**src/rtl/serial_compare_ctrl_if.sv**
```systemverilog
// serial_compare_ctrl_if
//   Groups the request side (start, operands, results) and the 1-bit
//   comparator side (bit_a/bit_b out, cmp_* back) of the serial compare
//   sequencer into one bundle.
//   slave  : the sequencer itself (serial_compare_ctrl).
//   master : the requester plus the attached 1-bit comparator.
interface serial_compare_ctrl_if #(
  parameter int WIDTH = 8
);
  logic             start;
  logic [WIDTH-1:0] a_in;
  logic [WIDTH-1:0] b_in;
  logic             busy;
  logic             done;
  logic             bit_a;
  logic             bit_b;
  logic             cmp_gt;
  logic             cmp_eq;
  logic             cmp_lt;
  logic             a_greater_b;
  logic             a_equal_b;
  logic             a_lesser_b;
  logic             cmp_err;

  modport slave (
    input  start, a_in, b_in, cmp_gt, cmp_eq, cmp_lt,
    output busy, done, bit_a, bit_b,
           a_greater_b, a_equal_b, a_lesser_b, cmp_err
  );

  modport master (
    output start, a_in, b_in, cmp_gt, cmp_eq, cmp_lt,
    input  busy, done, bit_a, bit_b,
           a_greater_b, a_equal_b, a_lesser_b, cmp_err
  );
endinterface

```
**src/rtl/serial_compare_ctrl.sv**
```systemverilog
// serial_compare_ctrl
//   Sequencer for a shared 1-bit magnitude comparator. Latches two WIDTH-bit
//   operands on an accepted start, presents one bit pair per cycle MSB-first,
//   stops at the first unequal bit and reports a registered, one-hot
//   A>B / A==B / A<B result together with a one-cycle done pulse.
// Ports
//   clk   : rising-edge clock
//   rst   : asynchronous active-high reset
//   bus   : serial_compare_ctrl_if.slave
//           start/a_in/b_in       request and operands (sampled in IDLE)
//           bit_a/bit_b           current bit pair to the comparator
//           cmp_gt/cmp_eq/cmp_lt  comparator answer for that bit pair
//           busy/done             SHIFT or DONE / one-cycle result strobe
//           a_greater_b/a_equal_b/a_lesser_b  result, held until next start
//           cmp_err               sticky: comparator answer was not one-hot
module serial_compare_ctrl #(
  parameter int WIDTH = 8
) (
  input  logic                 clk,
  input  logic                 rst,
  serial_compare_ctrl_if.slave bus
);

  localparam int IW = (WIDTH > 1) ? $clog2(WIDTH) : 1;
  localparam logic [IW-1:0] IDX_MAX = IW'(WIDTH - 1);
  localparam logic [IW-1:0] IDX_ONE = IW'(1);

  typedef enum logic [1:0] {
    ST_IDLE  = 2'd0,
    ST_SHIFT = 2'd1,
    ST_DONE  = 2'd2
  } state_t;

  // True when exactly one of the three comparator outputs is set.
  function automatic logic is_onehot3(input logic [2:0] v);
    return (v == 3'b001) || (v == 3'b010) || (v == 3'b100);
  endfunction

  state_t           state_q, state_d;
  logic [WIDTH-1:0] a_q, a_d;
  logic [WIDTH-1:0] b_q, b_d;
  logic [IW-1:0]    idx_q, idx_d;
  logic             gt_q, gt_d;
  logic             eq_q, eq_d;
  logic             lt_q, lt_d;
  logic             err_q, err_d;
  logic             bit_a_s, bit_b_s;

  // State and datapath registers.
  always_ff @(posedge clk or posedge rst) begin
    if (rst) begin
      state_q <= ST_IDLE;
      a_q     <= '0;
      b_q     <= '0;
      idx_q   <= '0;
      gt_q    <= 1'b0;
      eq_q    <= 1'b0;
      lt_q    <= 1'b0;
      err_q   <= 1'b0;
    end else begin
      state_q <= state_d;
      a_q     <= a_d;
      b_q     <= b_d;
      idx_q   <= idx_d;
      gt_q    <= gt_d;
      eq_q    <= eq_d;
      lt_q    <= lt_d;
      err_q   <= err_d;
    end
  end

  // Next-state and datapath update.
  always_comb begin
    state_d = state_q;
    a_d     = a_q;
    b_d     = b_q;
    idx_d   = idx_q;
    gt_d    = gt_q;
    eq_d    = eq_q;
    lt_d    = lt_q;
    err_d   = err_q;
    case (state_q)
      ST_IDLE: begin
        if (bus.start) begin
          a_d     = bus.a_in;
          b_d     = bus.b_in;
          idx_d   = IDX_MAX;
          gt_d    = 1'b0;
          eq_d    = 1'b0;
          lt_d    = 1'b0;
          err_d   = 1'b0;
          state_d = ST_SHIFT;
        end else begin
          state_d = ST_IDLE;
        end
      end
      ST_SHIFT: begin
        // A malformed comparator answer aborts with "equal" so the result
        // flags stay one-hot; cmp_err tells the requester not to trust it.
        if (!is_onehot3({bus.cmp_gt, bus.cmp_eq, bus.cmp_lt})) begin
          err_d   = 1'b1;
          eq_d    = 1'b1;
          state_d = ST_DONE;
        end else if (bus.cmp_gt) begin
          gt_d    = 1'b1;
          state_d = ST_DONE;
        end else if (bus.cmp_lt) begin
          lt_d    = 1'b1;
          state_d = ST_DONE;
        end else if (idx_q == '0) begin
          eq_d    = 1'b1;
          state_d = ST_DONE;
        end else begin
          idx_d   = idx_q - IDX_ONE;
          state_d = ST_SHIFT;
        end
      end
      ST_DONE: begin
        state_d = ST_IDLE;
      end
      default: begin
        state_d = ST_IDLE;
      end
    endcase
  end

  // Bit pair to the comparator; parked at zero outside SHIFT.
  always_comb begin
    bit_a_s = 1'b0;
    bit_b_s = 1'b0;
    if (state_q == ST_SHIFT) begin
      bit_a_s = a_q[idx_q];
      bit_b_s = b_q[idx_q];
    end else begin
      bit_a_s = 1'b0;
      bit_b_s = 1'b0;
    end
  end

  assign bus.busy        = (state_q == ST_SHIFT) || (state_q == ST_DONE);
  assign bus.done        = (state_q == ST_DONE);
  assign bus.bit_a       = bit_a_s;
  assign bus.bit_b       = bit_b_s;
  assign bus.a_greater_b = gt_q;
  assign bus.a_equal_b   = eq_q;
  assign bus.a_lesser_b  = lt_q;
  assign bus.cmp_err     = err_q;

endmodule

```
**src/flat_wrapper.sv**
```systemverilog
// flat-port wrapper written by rule: the top's interface ports become plain ports
module serial_compare_ctrl_flat 
#(
  parameter int WIDTH = 8
)
  (clk, rst, bus_start, bus_a_in, bus_b_in, bus_cmp_gt, bus_cmp_eq, bus_cmp_lt, bus_busy, bus_done, bus_bit_a, bus_bit_b, bus_a_greater_b, bus_a_equal_b, bus_a_lesser_b, bus_cmp_err);
  serial_compare_ctrl_if #(.WIDTH(WIDTH)) bus_i ();
  input  logic clk;
  input  logic rst;
  input wire logic [$bits(bus_i.start)-1:0] bus_start;
  input wire logic [$bits(bus_i.a_in)-1:0] bus_a_in;
  input wire logic [$bits(bus_i.b_in)-1:0] bus_b_in;
  input wire logic [$bits(bus_i.cmp_gt)-1:0] bus_cmp_gt;
  input wire logic [$bits(bus_i.cmp_eq)-1:0] bus_cmp_eq;
  input wire logic [$bits(bus_i.cmp_lt)-1:0] bus_cmp_lt;
  output wire logic [$bits(bus_i.busy)-1:0] bus_busy;
  output wire logic [$bits(bus_i.done)-1:0] bus_done;
  output wire logic [$bits(bus_i.bit_a)-1:0] bus_bit_a;
  output wire logic [$bits(bus_i.bit_b)-1:0] bus_bit_b;
  output wire logic [$bits(bus_i.a_greater_b)-1:0] bus_a_greater_b;
  output wire logic [$bits(bus_i.a_equal_b)-1:0] bus_a_equal_b;
  output wire logic [$bits(bus_i.a_lesser_b)-1:0] bus_a_lesser_b;
  output wire logic [$bits(bus_i.cmp_err)-1:0] bus_cmp_err;
  assign bus_i.start = bus_start;
  assign bus_i.a_in = bus_a_in;
  assign bus_i.b_in = bus_b_in;
  assign bus_i.cmp_gt = bus_cmp_gt;
  assign bus_i.cmp_eq = bus_cmp_eq;
  assign bus_i.cmp_lt = bus_cmp_lt;
  assign bus_busy = bus_i.busy;
  assign bus_done = bus_i.done;
  assign bus_bit_a = bus_i.bit_a;
  assign bus_bit_b = bus_i.bit_b;
  assign bus_a_greater_b = bus_i.a_greater_b;
  assign bus_a_equal_b = bus_i.a_equal_b;
  assign bus_a_lesser_b = bus_i.a_lesser_b;
  assign bus_cmp_err = bus_i.cmp_err;
  serial_compare_ctrl #(.WIDTH(WIDTH)) u_core (.clk(clk), .rst(rst), .bus(bus_i));
endmodule
```
**config.mk**
```make
export PLATFORM = ihp-sg13g2
export DESIGN_NAME = serial_compare_ctrl_flat
export DESIGN_NICKNAME = d
export VERILOG_FILES = /design/src/rtl/serial_compare_ctrl_if.sv /design/src/rtl/serial_compare_ctrl.sv /design/src/flat_wrapper.sv
export SDC_FILE = /design/constraint.sdc
export NUM_CORES = 1
export LEC_CHECK = 0
export BUFFER_PORTS_ARGS = -buffer_cell sg13g2_buf_2
export CORE_MARGIN = 20
export CORE_UTILIZATION = 55
export CTS_CLUSTER_SIZE = 8
export DETAILED_ROUTE_END_ITERATION = 12
export GPL_ROUTABILITY_DRIVEN = 1
export MAX_ROUTING_LAYER = Metal4
export PLACE_DENSITY = 0.82
export SLEW_MARGIN = 0
export SYNTH_ARGS = -nofsm -noshare
export SYNTH_HDL_FRONTEND = slang
export SYNTH_SLANG_ARGS = --single-unit
```
**constraint.sdc**
```tcl
create_clock -name clk -period 2.3 [get_ports clk]
set_input_delay 0.345 -clock clk [delete_from_list [all_inputs] [get_ports clk]]
set_output_delay 0.345 -clock clk [all_outputs]
set_load 0.02 [all_outputs]
```
==> reports/qor.yml, run 1 <==
sta:
  slew_viol_final: 0
  period_share: 0.650
  hold_viol_final: 0
  maxSlewHeadroom: 0.914
  finalSetupTns_ns: 0
  rsz0062_at_grt: "no"
  max_freq_mhz: 669
  fin_skew_ns: 0.00753
  setup_violations: 0
  tightest_slew_ns: 0.215
  drv_fanout: 0
  min_period_ns: 1.50
clocking:
  post-cts-setup-buffer-count: 0
  cts_buffers: 5
  root_buffer: "buf_2"
  clk_pin_slew_ns: 0.07
  cts_tree: "done"
  cts.sinks: 25
  htreeDepth: 2
  cts_buffer_depth: 2
  clkLatencyLatePin_ns: 0.20
  cts_resized: 0
  postCtsHoldBufs: 0
global_route:
  grt_start_max_net_pins: 9
  grt_antenna_before_repair: 0
  grtUsageTotal: 0.0708
  grt_pass1_vias: 864
  grt_pass1_wl_microns: 5750
  grt_remaining_overflow: 0
worst_setup_path:
  crit_family: "buffers and inverters"
  cp_cell_sequence: "buf_1 -> mux4_1 -> nor2_1 -> nor4_1 -> buf_2"
  cp_slowest_cell: "dfrbpq_1"
  crit_path_end_kind: "output port"
  rr_startpoint: "u_core.state_q[0]"
  cp_max_fo: 8
  reg2reg_depth: 4
  crit_buf_inv: 2
  startpoint_type: "register"
  regToRegSetupSlack_ns: 1.29
  worstSetupPathType: "reg2out"
  crit_arrival_ns: 1.15
  cp_slowest_stage_delay_ns: 0.21
  critPathRequiredTime_ns: 1.96
  r2r_end: "u_core.b_q[6]"
yosys:
  synth_compound_area_frac: 0.0388
  syn_nets: 121
  ys_seq_area_frac: 0.570
  syn_avg_cell_area_sq_um: 21.7
  synth-simple-area-share: 0.152
  yosys-mux-area-fraction: 0.213
  ys_types: 19
  synth_xor_area_frac: 0
  ys_seq_elements: 25
  syn_area_sq_mm: 0.00215
  yosys_warnings: 1
  synth_comb_area_leader: "multiplexers"
  syn-instance-count: 99
power:
  cellPowerDensity_mw_per_mm2: 472
  vdd_drop_max_mv: 3.34
  finalPower_uw: 1170
  power.leakage_uw: 0.0797
drt:
  wl_metal3_microns: 1530
  dr.pass1.iters: 4
  metal2Wirelength_microns: 2010
  vias_per_cell: 5.94
  post-route-drc-count: 0
  drtAntennaViolNets: 0
  post_drt_wl_per_cell_microns: 25.8
  route.metal4.wl_microns: 52
  wl_microns: 3590
  via_count: 826
  drt-initial-drc-count: 46
cells_and_area:
  stdcell_count: 139
  drive_above_1_share: 0.259
  layout_common_cells: "34 x buf_2, 25 x dfrbpq_1, 21 x mux2_1"
  area_growth_pct: 15.8
  diodes: 0
  nNetsFinal: 160
  final_common_cell: "buf_2"
die:
  tapCellCount: 0
  fp-row-count: 15
  fp.coreArea_sq_mm: 0.00351
  die_area_sq_mm: 0.0105
  die_w_microns: 103
  initial_core_util: 0.612
  fp.dieH_microns: 103
  ios: 30
worst_hold_path:
  min_to: "u_core.bus.cmp_err"
  whs_path_depth: 2
  hold_start: "u_core.bus.cmp_err"
  min_path_type: "reg2reg"
run:
  cap_viol_max_count: 0
outcome:
  outcome: "finished clean"
placement:
  hpwlAfterDp_microns: 2970
  gp_congestion: 0.619
  dpl.cell_count: 131
  portBuffers: 29
## how the worst max path moves through the flow
stage / cells past startpoint / from / endpoint
6_report: 5 / u_core.idx_q[1] / bus_bit_a
4_1_cts: 5 / u_core.idx_q[1] / bus_bit_a
3_5_place_dp: 5 / u_core.idx_q[1] / bus_bit_a
2_1_floorplan: 4 / u_core.idx_q[1] / bus_bit_a
3_3_place_gp: 5 / u_core.idx_q[1] / bus_bit_a
5_1_grt: 5 / u_core.idx_q[1] / bus_bit_b
## flip-flops by register name (all words and copies together), names as in the netlist
signal	cells
u_core.b_q	8
u_core.a_q	8
u_core.idx_q	3
u_core.bus.cmp_err	1
u_core.bus.a_lesser_b	1
u_core.bus.a_equal_b	1
u_core.state_q	2
u_core.bus.a_greater_b	1
## per-stage QoR
step | hold WS (ns) | instance area, sq um | setup slack, ns | util
floorplan | 0.299 | 2150 | 1.12 | -
detailed placement | 0.279 | 2430 | 1.04 | 0.691
global route | 0.309 | 2490 | 0.692 | 0.709
finish | 0.298 | 2490 | 0.805 | 0.709
global placement | 0.272 | 2430 | 1.09 | 0.691
CTS | 0.297 | 2490 | 0.807 | 0.709
## kinds of logic after synthesis
kind of cell | Yosys count
AOI/OAI and AO/OA | 8
muxes | 23
and+or+nand+nor | 35
buffers and inverters | 8
DFF | 25
## area by class of cell
class | instances | area, sq um
Clock inverter | 3 | 16.3
Sequential cell | 25 | 1220
Fill cell | 159 | 1020
Timing Repair Buffer | 36 | 314
Inverter | 4 | 21.8
Multi-Input combinational cell | 66 | 867
Clock buffer | 5 | 45.4
## routing by layer
metal   track usage  share of wire
Metal3       0.0766           0.42
Metal5            -              0
Metal2        0.133           0.56
Metal4      0.00137          0.014
## cells in the mapped netlist, drive strengths merged
cell,instances,area [sq um]
or3,1,12.7
nand2,2,18.1
a21o,3,38.1
or2,1,9.07
nor2,5,36.3
buf,4,36.3
nor3,10,90.7
mux2,21,381
and2,2,18.1
o21ai,4,36.3
nand2b,4,41.7
nor4,5,54.4
mux4,2,76.2
inv,4,21.8
nor2b,5,45.4
dfrbpq,25,1220
a21oi,1,9.07
## tightest hold or removal path: stages, from the launching register on
cell,delay [ns]
dfrbpq_1,0.20
nand2_1,0.04
o21ai_1,0.04
## report_power, final
part	switching (uW)	internal (uW)	total, uW
registers	47.7	738	786
logic	107	148	254
clock network	86.0	47.6	134
total	240	933	1170
(Power assumes the default switching activity.)
==> run 2: changes to the inputs <==
Settings changed: CORE_UTILIZATION 55 to 48, PLACE_DENSITY 0.82 to 0.76.
Clock period 2.3 ns to 1.27 ns, I/O delays scaled along.
==> run 2 against run 1 <==
Via count rose by 1.8%. Global-route usage fell by 0.33 points. Setup slack got worse by 0.70 ns. First-iteration DRC count rose by 33%. Clock power rose by 84%. Critical path depth fell by 1. Highest routed layer unchanged.
==> reports/qor.yml, run 2 (synthesized netlist as in run 1, its figures left out) <==
outcome:
  outcome: "finished clean"  # unchanged
sta:
  maxSlewHeadroom: 0.909  # was 0.914
  tightest_slew_ns: 0.229  # was 0.215 ns
  hold_viol_final: 0  # unchanged
  max_freq_mhz: 861
  fin_skew_ns: 0.00802  # was 0.00753 ns
  drv_fanout: 0  # unchanged
  min_period_ns: 1.16
  setup_violations: 0  # unchanged
  slew_viol_final: 0  # unchanged
  period_share: 0.914
  rsz0062_at_grt: "no"  # unchanged
  finalSetupTns_ns: 0  # unchanged
worst_setup_path:
  rr_startpoint: "u_core.state_q[1]"  # was u_core.state_q[0]
  r2r_end: "u_core.idx_q[1]"  # was u_core.b_q[6]
  startpoint_type: "register"  # unchanged
  worstSetupPathType: "reg2out"  # unchanged
  crit_arrival_ns: 0.97  # was 1.15 ns
  reg2reg_depth: 4  # unchanged
  crit_path_end_kind: "output port"  # unchanged
  critPathRequiredTime_ns: 1.08  # was 1.96 ns
  startpoint: "u_core.idx_q[1]"  # unchanged
  cp_max_fo: 4  # was 8
  regToRegSetupSlack_ns: 0.23  # was 1.29 ns
clocking:
  root_buffer: "buf_2"  # unchanged
  cts_tree: "done"  # unchanged
  cts_buffer_depth: 2  # unchanged
  cts.sinks: 25  # unchanged
  postCtsHoldBufs: 0  # unchanged
  cts_buffers: 5  # unchanged
  clk_pin_slew_ns: 0.08  # was 0.07 ns
  htreeDepth: 2  # unchanged
  clkLatencyLatePin_ns: 0.21  # was 0.20 ns
worst_hold_path:
  min_path_type: "in2reg"  # was reg2reg
  min_to: "u_core.a_q[4]"  # was u_core.bus.cmp_err
  whs_path_depth: 2  # unchanged
  hold_start: "bus_a_in[4]"  # was u_core.bus.cmp_err
drt:
  wl_microns: 3650  # was 3590 microns
  post_drt_wl_per_cell_microns: 26.2  # was 25.8 microns
  route.metal4.wl_microns: 112  # was 52 microns
  metal2Wirelength_microns: 1940  # was 2010 microns
  via_count: 841  # was 826
  dr.max_layer_used: "Metal4"  # unchanged
  drtAntennaViolNets: 0  # unchanged
  post-route-drc-count: 0  # unchanged
  drt-initial-drc-count: 61  # was 46
  vias_per_cell: 6.05  # was 5.94
  wl_metal3_microns: 1590  # was 1530 microns
  dr.pass1.iters: 4  # unchanged
power:
  cellPowerDensity_mw_per_mm2: 853  # was 472 mW/mm^2
  power.switching_uw: 442  # was 240 uW
  vdd_drop_max_mv: 6.71  # was 3.34 mV
  power.leakage_uw: 0.114  # was 0.0797 uW
  pwr-share-comb: 0.217  # about the same
  p_seq_frac: 0.668  # was 0.670
  intPower_uw: 1700  # was 933 uW
  p_sw_frac: 0.207  # was 0.205
  power_frac_clock: 0.116  # was 0.114
cells_and_area:
  diodes: 0  # unchanged
  fill_cells: 192  # was 159
  reg_top3: "u_core.a_q x8, u_core.b_q x8, u_core.idx_q x3"  # unchanged
  drive_above_1_share: 0.295  # was 0.259
  area_growth_pct: 16.6  # was 15.8%
  nNetsFinal: 160  # unchanged
  final_common_cell: "buf_2"  # unchanged
  layout_common_cells: "36 x buf_2, 23 x dfrbpq_1, 21 x mux2_1"  # was 34 x buf_2, 25 x dfrbpq_1, 21 x mux2_1
  finalInstanceArea_sq_mm: 0.00251  # was 0.00249 sq mm
global_route:
  grt_remaining_overflow: 0  # unchanged
  grt_pass1_wl_microns: 5690  # was 5750 microns
  grt_antenna_before_repair: 0  # unchanged
  grtUsageTotal: 0.0675  # was 0.0708
  grt_pass1_vias: 889  # was 864
  grt_start_max_net_pins: 9  # unchanged
placement:
  hpwlAfterDp_microns: 2970  # about the same
  gp_congestion: 0.633  # was 0.619
  placed_area_sq_mm: 0.00243  # about the same
  portBuffers: 29  # unchanged
die:
  die_w_microns: 107  # was 103 microns
  tapCellCount: 0  # unchanged
  ios: 30  # unchanged
  fp.dieH_microns: 107  # was 103 microns
  die_area_sq_mm: 0.0114  # was 0.0105 sq mm
  fp-row-count: 16  # was 15
  initial_core_util: 0.533  # was 0.612
  fp.coreArea_sq_mm: 0.00404  # was 0.00351 sq mm
run:
  cap_viol_max_count: 0  # unchanged
run 2: changes by cell type in the layout (fill, tap and decap cells not counted):
cell      delta
buf_1        -2
dfrbpq_2     +2
dfrbpq_1     -2
buf_2        +2
nor4_2       +1
nor4_1       -1
run 2: routing by layer:
| metal | vias up | global-route usage |
|---|---|---|
| Metal4 | 0 | 0 |
| Metal2 | 369 | 0.123 |
| Metal1 | 452 | - |
| Metal3 | 20 | 0.0764 |
| Metal5 | - | - |
run 2: layout make-up:
cell class | count | area, sq um | share of cell area
Inverter | 4 | 21.8 | 0.00868
Timing Repair Buffer | 36 | 318 | 0.127
Multi-Input combinational cell | 66 | 878 | 0.350
Clock inverter | 3 | 16.3 | 0.00651
Clock buffer | 5 | 45.4 | 0.0181
Sequential cell | 25 | 1230 | 0.490
run 2: how the worst max path moves through the flow:
| stage | to | slack (ns) |
|---|---|---|
| floorplan | bus_bit_a | 0.25 |
| global placement | bus_bit_b | 0.29 |
| detailed placement | u_core.b_q[7] | 0.27 |
| CTS | bus_bit_b | 0.03 |
| global route | bus_bit_a | 0.001 |
| finish | bus_bit_a | 0.11 |
run 2: what timing repair did:
item | in CTS | in global routing
hold endpoints to repair | 0 | 0
setup buffers | 0 | 0
resized for setup | 0 | 4
endpoints found under the setup margin | 0 | 2
run 2: critical path: stages, from the launching register on:
cell	delay, ns
dfrbpq_2	0.22
mux4_1	0.21
nor2_1	0.04
nor4_1	0.15
buf_2	0.14
run 2: stage by stage:
stage	cells	utilization	power, uW	setup slack (ns)	hold slack [ns]
detailed placement	131	0.602	1910	0.273	0.277
floorplan	99	-	1760	0.248	0.299
CTS	139	0.617	2150	0.0254	0.153
global placement	131	0.602	1890	0.292	0.273
global route	139	0.621	2240	0.00130	0.125
finish	139	0.621	2140	0.109	0.166
run 2: power groups by stage:
stage / Combinational (uW) / Sequential (uW) / Clock [uW]
floorplan: 332 / 1430 / 0
global placement: 446 / 1440 / 0
detailed placement: 460 / 1450 / 0
CTS: 461 / 1430 / 257
global route: 504 / 1450 / 292
finish: 464 / 1430 / 247
==> run 3: changes to the inputs <==
Settings changed: CORE_UTILIZATION 48 to 53, CTS_CLUSTER_SIZE 8 to not set, PLACE_DENSITY 0.76 to 0.79.
Clock period 1.27 ns to 1.1 ns, I/O delays scaled along.
==> run 3 against run 2 <==
Core utilization is 4.8 points higher. Critical path type unchanged. Routed wire length is 0.47% higher. Critical endpoint unchanged. Sequential cell count stayed put.
==> reports/qor.yml, run 3 (synthesized netlist as in run 1, its figures left out) <==
clocking:
  cts.sinks: 25  # unchanged
  cts_buffers: 5  # unchanged
  cts_tree: "done"  # unchanged
  postCtsHoldBufs: 0  # unchanged
  root_buffer: "buf_2"  # unchanged
  clkLatencyLatePin_ns: 0.21  # about the same
  htreeDepth: 2  # unchanged
  cts_buffer_depth: 2  # unchanged
  clk_pin_slew_ns: 0.08  # about the same
sta:
  hold_viol_final: 0  # unchanged
  slew_viol_final: 0  # unchanged
  maxSlewHeadroom: 0.912  # was 0.909
  min_period_ns: 1.09
  max_freq_mhz: 921
  tightest_slew_ns: 0.221  # was 0.229 ns
  fin_skew_ns: 0.00433  # was 0.00802 ns
  rsz0062_at_grt: "yes"  # was no
  setup_violations: 0  # unchanged
  period_share: 0.988
  drv_fanout: 0  # unchanged
cells_and_area:
  final_common_cell: "buf_2"  # unchanged
  area_growth_pct: 19.2  # was 16.6%
  reg_top3: "u_core.a_q x8, u_core.b_q x8, u_core.idx_q x3"  # unchanged
  seqCellArea_sq_mm: 0.00123  # about the same
  nNetsFinal: 162  # was 160
  multi_input_area_sq_um: 911  # was 878 sq um
  layout_common_cells: "36 x buf_2, 22 x dfrbpq_1, 21 x mux2_1"  # was 36 x buf_2, 23 x dfrbpq_1, 21 x mux2_1
  diodes: 0  # unchanged
  fill_cells: 185  # was 192
  drive_above_1_share: 0.340  # was 0.295
  finalInstanceArea_sq_mm: 0.00256  # was 0.00251 sq mm
placement:
  gp_congestion: 0.628  # was 0.633
  placed_area_sq_mm: 0.00244  # was 0.00243 sq mm
  hpwlAfterDp_microns: 2890  # was 2970 microns
  portBuffers: 29  # unchanged
drt:
  vias_per_cell: 5.87  # was 6.05
  drt-initial-drc-count: 39  # was 61
  post_drt_wl_per_cell_microns: 26.0  # was 26.2 microns
  post-route-drc-count: 0  # unchanged
  metal2Wirelength_microns: 2150  # was 1940 microns
  route.metal4.wl_microns: 75  # was 112 microns
  wl_metal3_microns: 1440  # was 1590 microns
  drtAntennaViolNets: 0  # unchanged
  dr.pass1.iters: 4  # unchanged
  wl_microns: 3660  # was 3650 microns
  via_count: 828  # was 841
global_route:
  metal2_usage: 0.136  # was 0.123
  grt_remaining_overflow: 0  # unchanged
  grt_antenna_before_repair: 0  # unchanged
  grt_pass1_vias: 906  # was 889
  metal3_usage: 0.0720  # was 0.0764
  busiest_layer: "Metal2"  # unchanged
  metal4_usage: 0  # unchanged
  grt_pass1_wl_microns: 5640  # was 5690 microns
  grtUsageTotal: 0.0696  # was 0.0675
  grt_start_max_net_pins: 9  # unchanged
power:
  p_seq_frac: 0.662  # was 0.668
  cellPowerDensity_mw_per_mm2: 972  # was 853 mW/mm^2
  pwr-share-comb: 0.223  # was 0.217
  p_sw_frac: 0.209  # was 0.207
  power.switching_uw: 520  # was 442 uW
  power.leakage_uw: 0.0959  # was 0.114 uW
  finalPower_uw: 2490  # was 2140 uW
  intPower_uw: 1970  # was 1700 uW
  power_frac_clock: 0.115  # was 0.116
  vdd_drop_max_mv: 9.44  # was 6.71 mV
worst_setup_path:
  critPathRequiredTime_ns: 0.94  # was 1.08 ns
  crit_buf_inv: 2  # was 1
  rr_startpoint: "u_core.state_q[1]"  # unchanged
  startpoint_type: "register"  # unchanged
  cp_slowest_stage_delay_ns: 0.24  # was 0.22 ns
  startpoint: "u_core.idx_q[2]"  # was u_core.idx_q[1]
  cp_slowest_cell: "dfrbpq_2"  # unchanged
  cp_max_fo: 7  # was 4
  crit_path_end_kind: "output port"  # unchanged
  crit_family: "flip-flops"  # unchanged
  worstSetupPathType: "reg2out"  # unchanged
  crit_arrival_ns: 0.92  # was 0.97 ns
  cp_cell_sequence: "buf_1 -> mux4_1 -> nor2_1 -> nor4_2 -> buf_2"  # was mux4_1 -> nor2_1 -> nor4_1 -> buf_2
die:
  ios: 30  # unchanged
  initial_core_util: 0.561  # was 0.533
  die_area_sq_mm: 0.0108  # was 0.0114 sq mm
  fp-row-count: 16  # unchanged
  die_w_microns: 104  # was 107 microns
  tapCellCount: 0  # unchanged
  fp.dieH_microns: 104  # was 107 microns
  fp.coreArea_sq_mm: 0.00383  # was 0.00404 sq mm
worst_hold_path:
  hold_start: "bus_b_in[1]"  # was bus_a_in[4]
  min_path_type: "in2reg"  # unchanged
outcome:
  outcome: "finished clean"  # unchanged
run:
  cap_viol_max_count: 0  # unchanged
run 3: cell count changes in the layout (fill, tap and decap cells not counted), sizes merged:
cell / previous run / this run
buf: 41 / 43
run 3: path summary, 6_finish.rpt:
kind,endpoint,depth (start not counted),slack [ns]
hold / removal,u_core.b_q[1],2,0.14
min in group asynchronous,u_core.idx_q[1],2,0.27
setup reg to reg,u_core.idx_q[1],4,0.10
setup / recovery,bus_bit_a,5,0.01
hold reg to reg,u_core.bus.cmp_err,2,0.30
max in group asynchronous,u_core.b_q[4],3,0.53
run 3: power by group through the flow:
stage | sequential, uW | clock [uW] | combinational [uW]
floorplan | 1650 | 0 | 383
global placement | 1670 | 0 | 520
detailed placement | 1670 | 0 | 533
CTS | 1650 | 296 | 538
global route | 1670 | 332 | 599
finish | 1650 | 288 | 556
run 3: cell type report:
cell class,instances,area share
Sequential cell,25,0.480
Multi-Input combinational cell,66,0.355
Timing Repair Buffer,38,0.132
Clock buffer,5,0.0177
Inverter,4,0.00849
Clock inverter,3,0.00637
run 3: timing repair:
action                                  4_1_cts  5_1_grt
gates resized for setup                       4        6
pin swaps                                     2        0
endpoints found under the hold margin         0        0
setup buffers                                 0        2
endpoints found under the setup margin        2        2
run 3: routing by layer:
layer   up-vias  part of all wire
Metal3        7              0.39
Metal5        -                 0
Metal2      365              0.59
Metal4        0             0.020
Metal1      456                 -
run 3: stage by stage:
stage	setup slack, ns	hold WS, ns	TNS (ns)	instances	util
6_report	0.0137	0.141	0	141	0.669
5_1_grt	-0.0580	0.107	-0.103	141	0.669
4_1_cts	-0.00114	0.129	-0.00114	139	0.654
3_5_place_dp	0.166	0.277	0	131	0.636
3_3_place_gp	0.181	0.276	0	131	0.636
2_1_floorplan	0.103	0.284	0	99	-
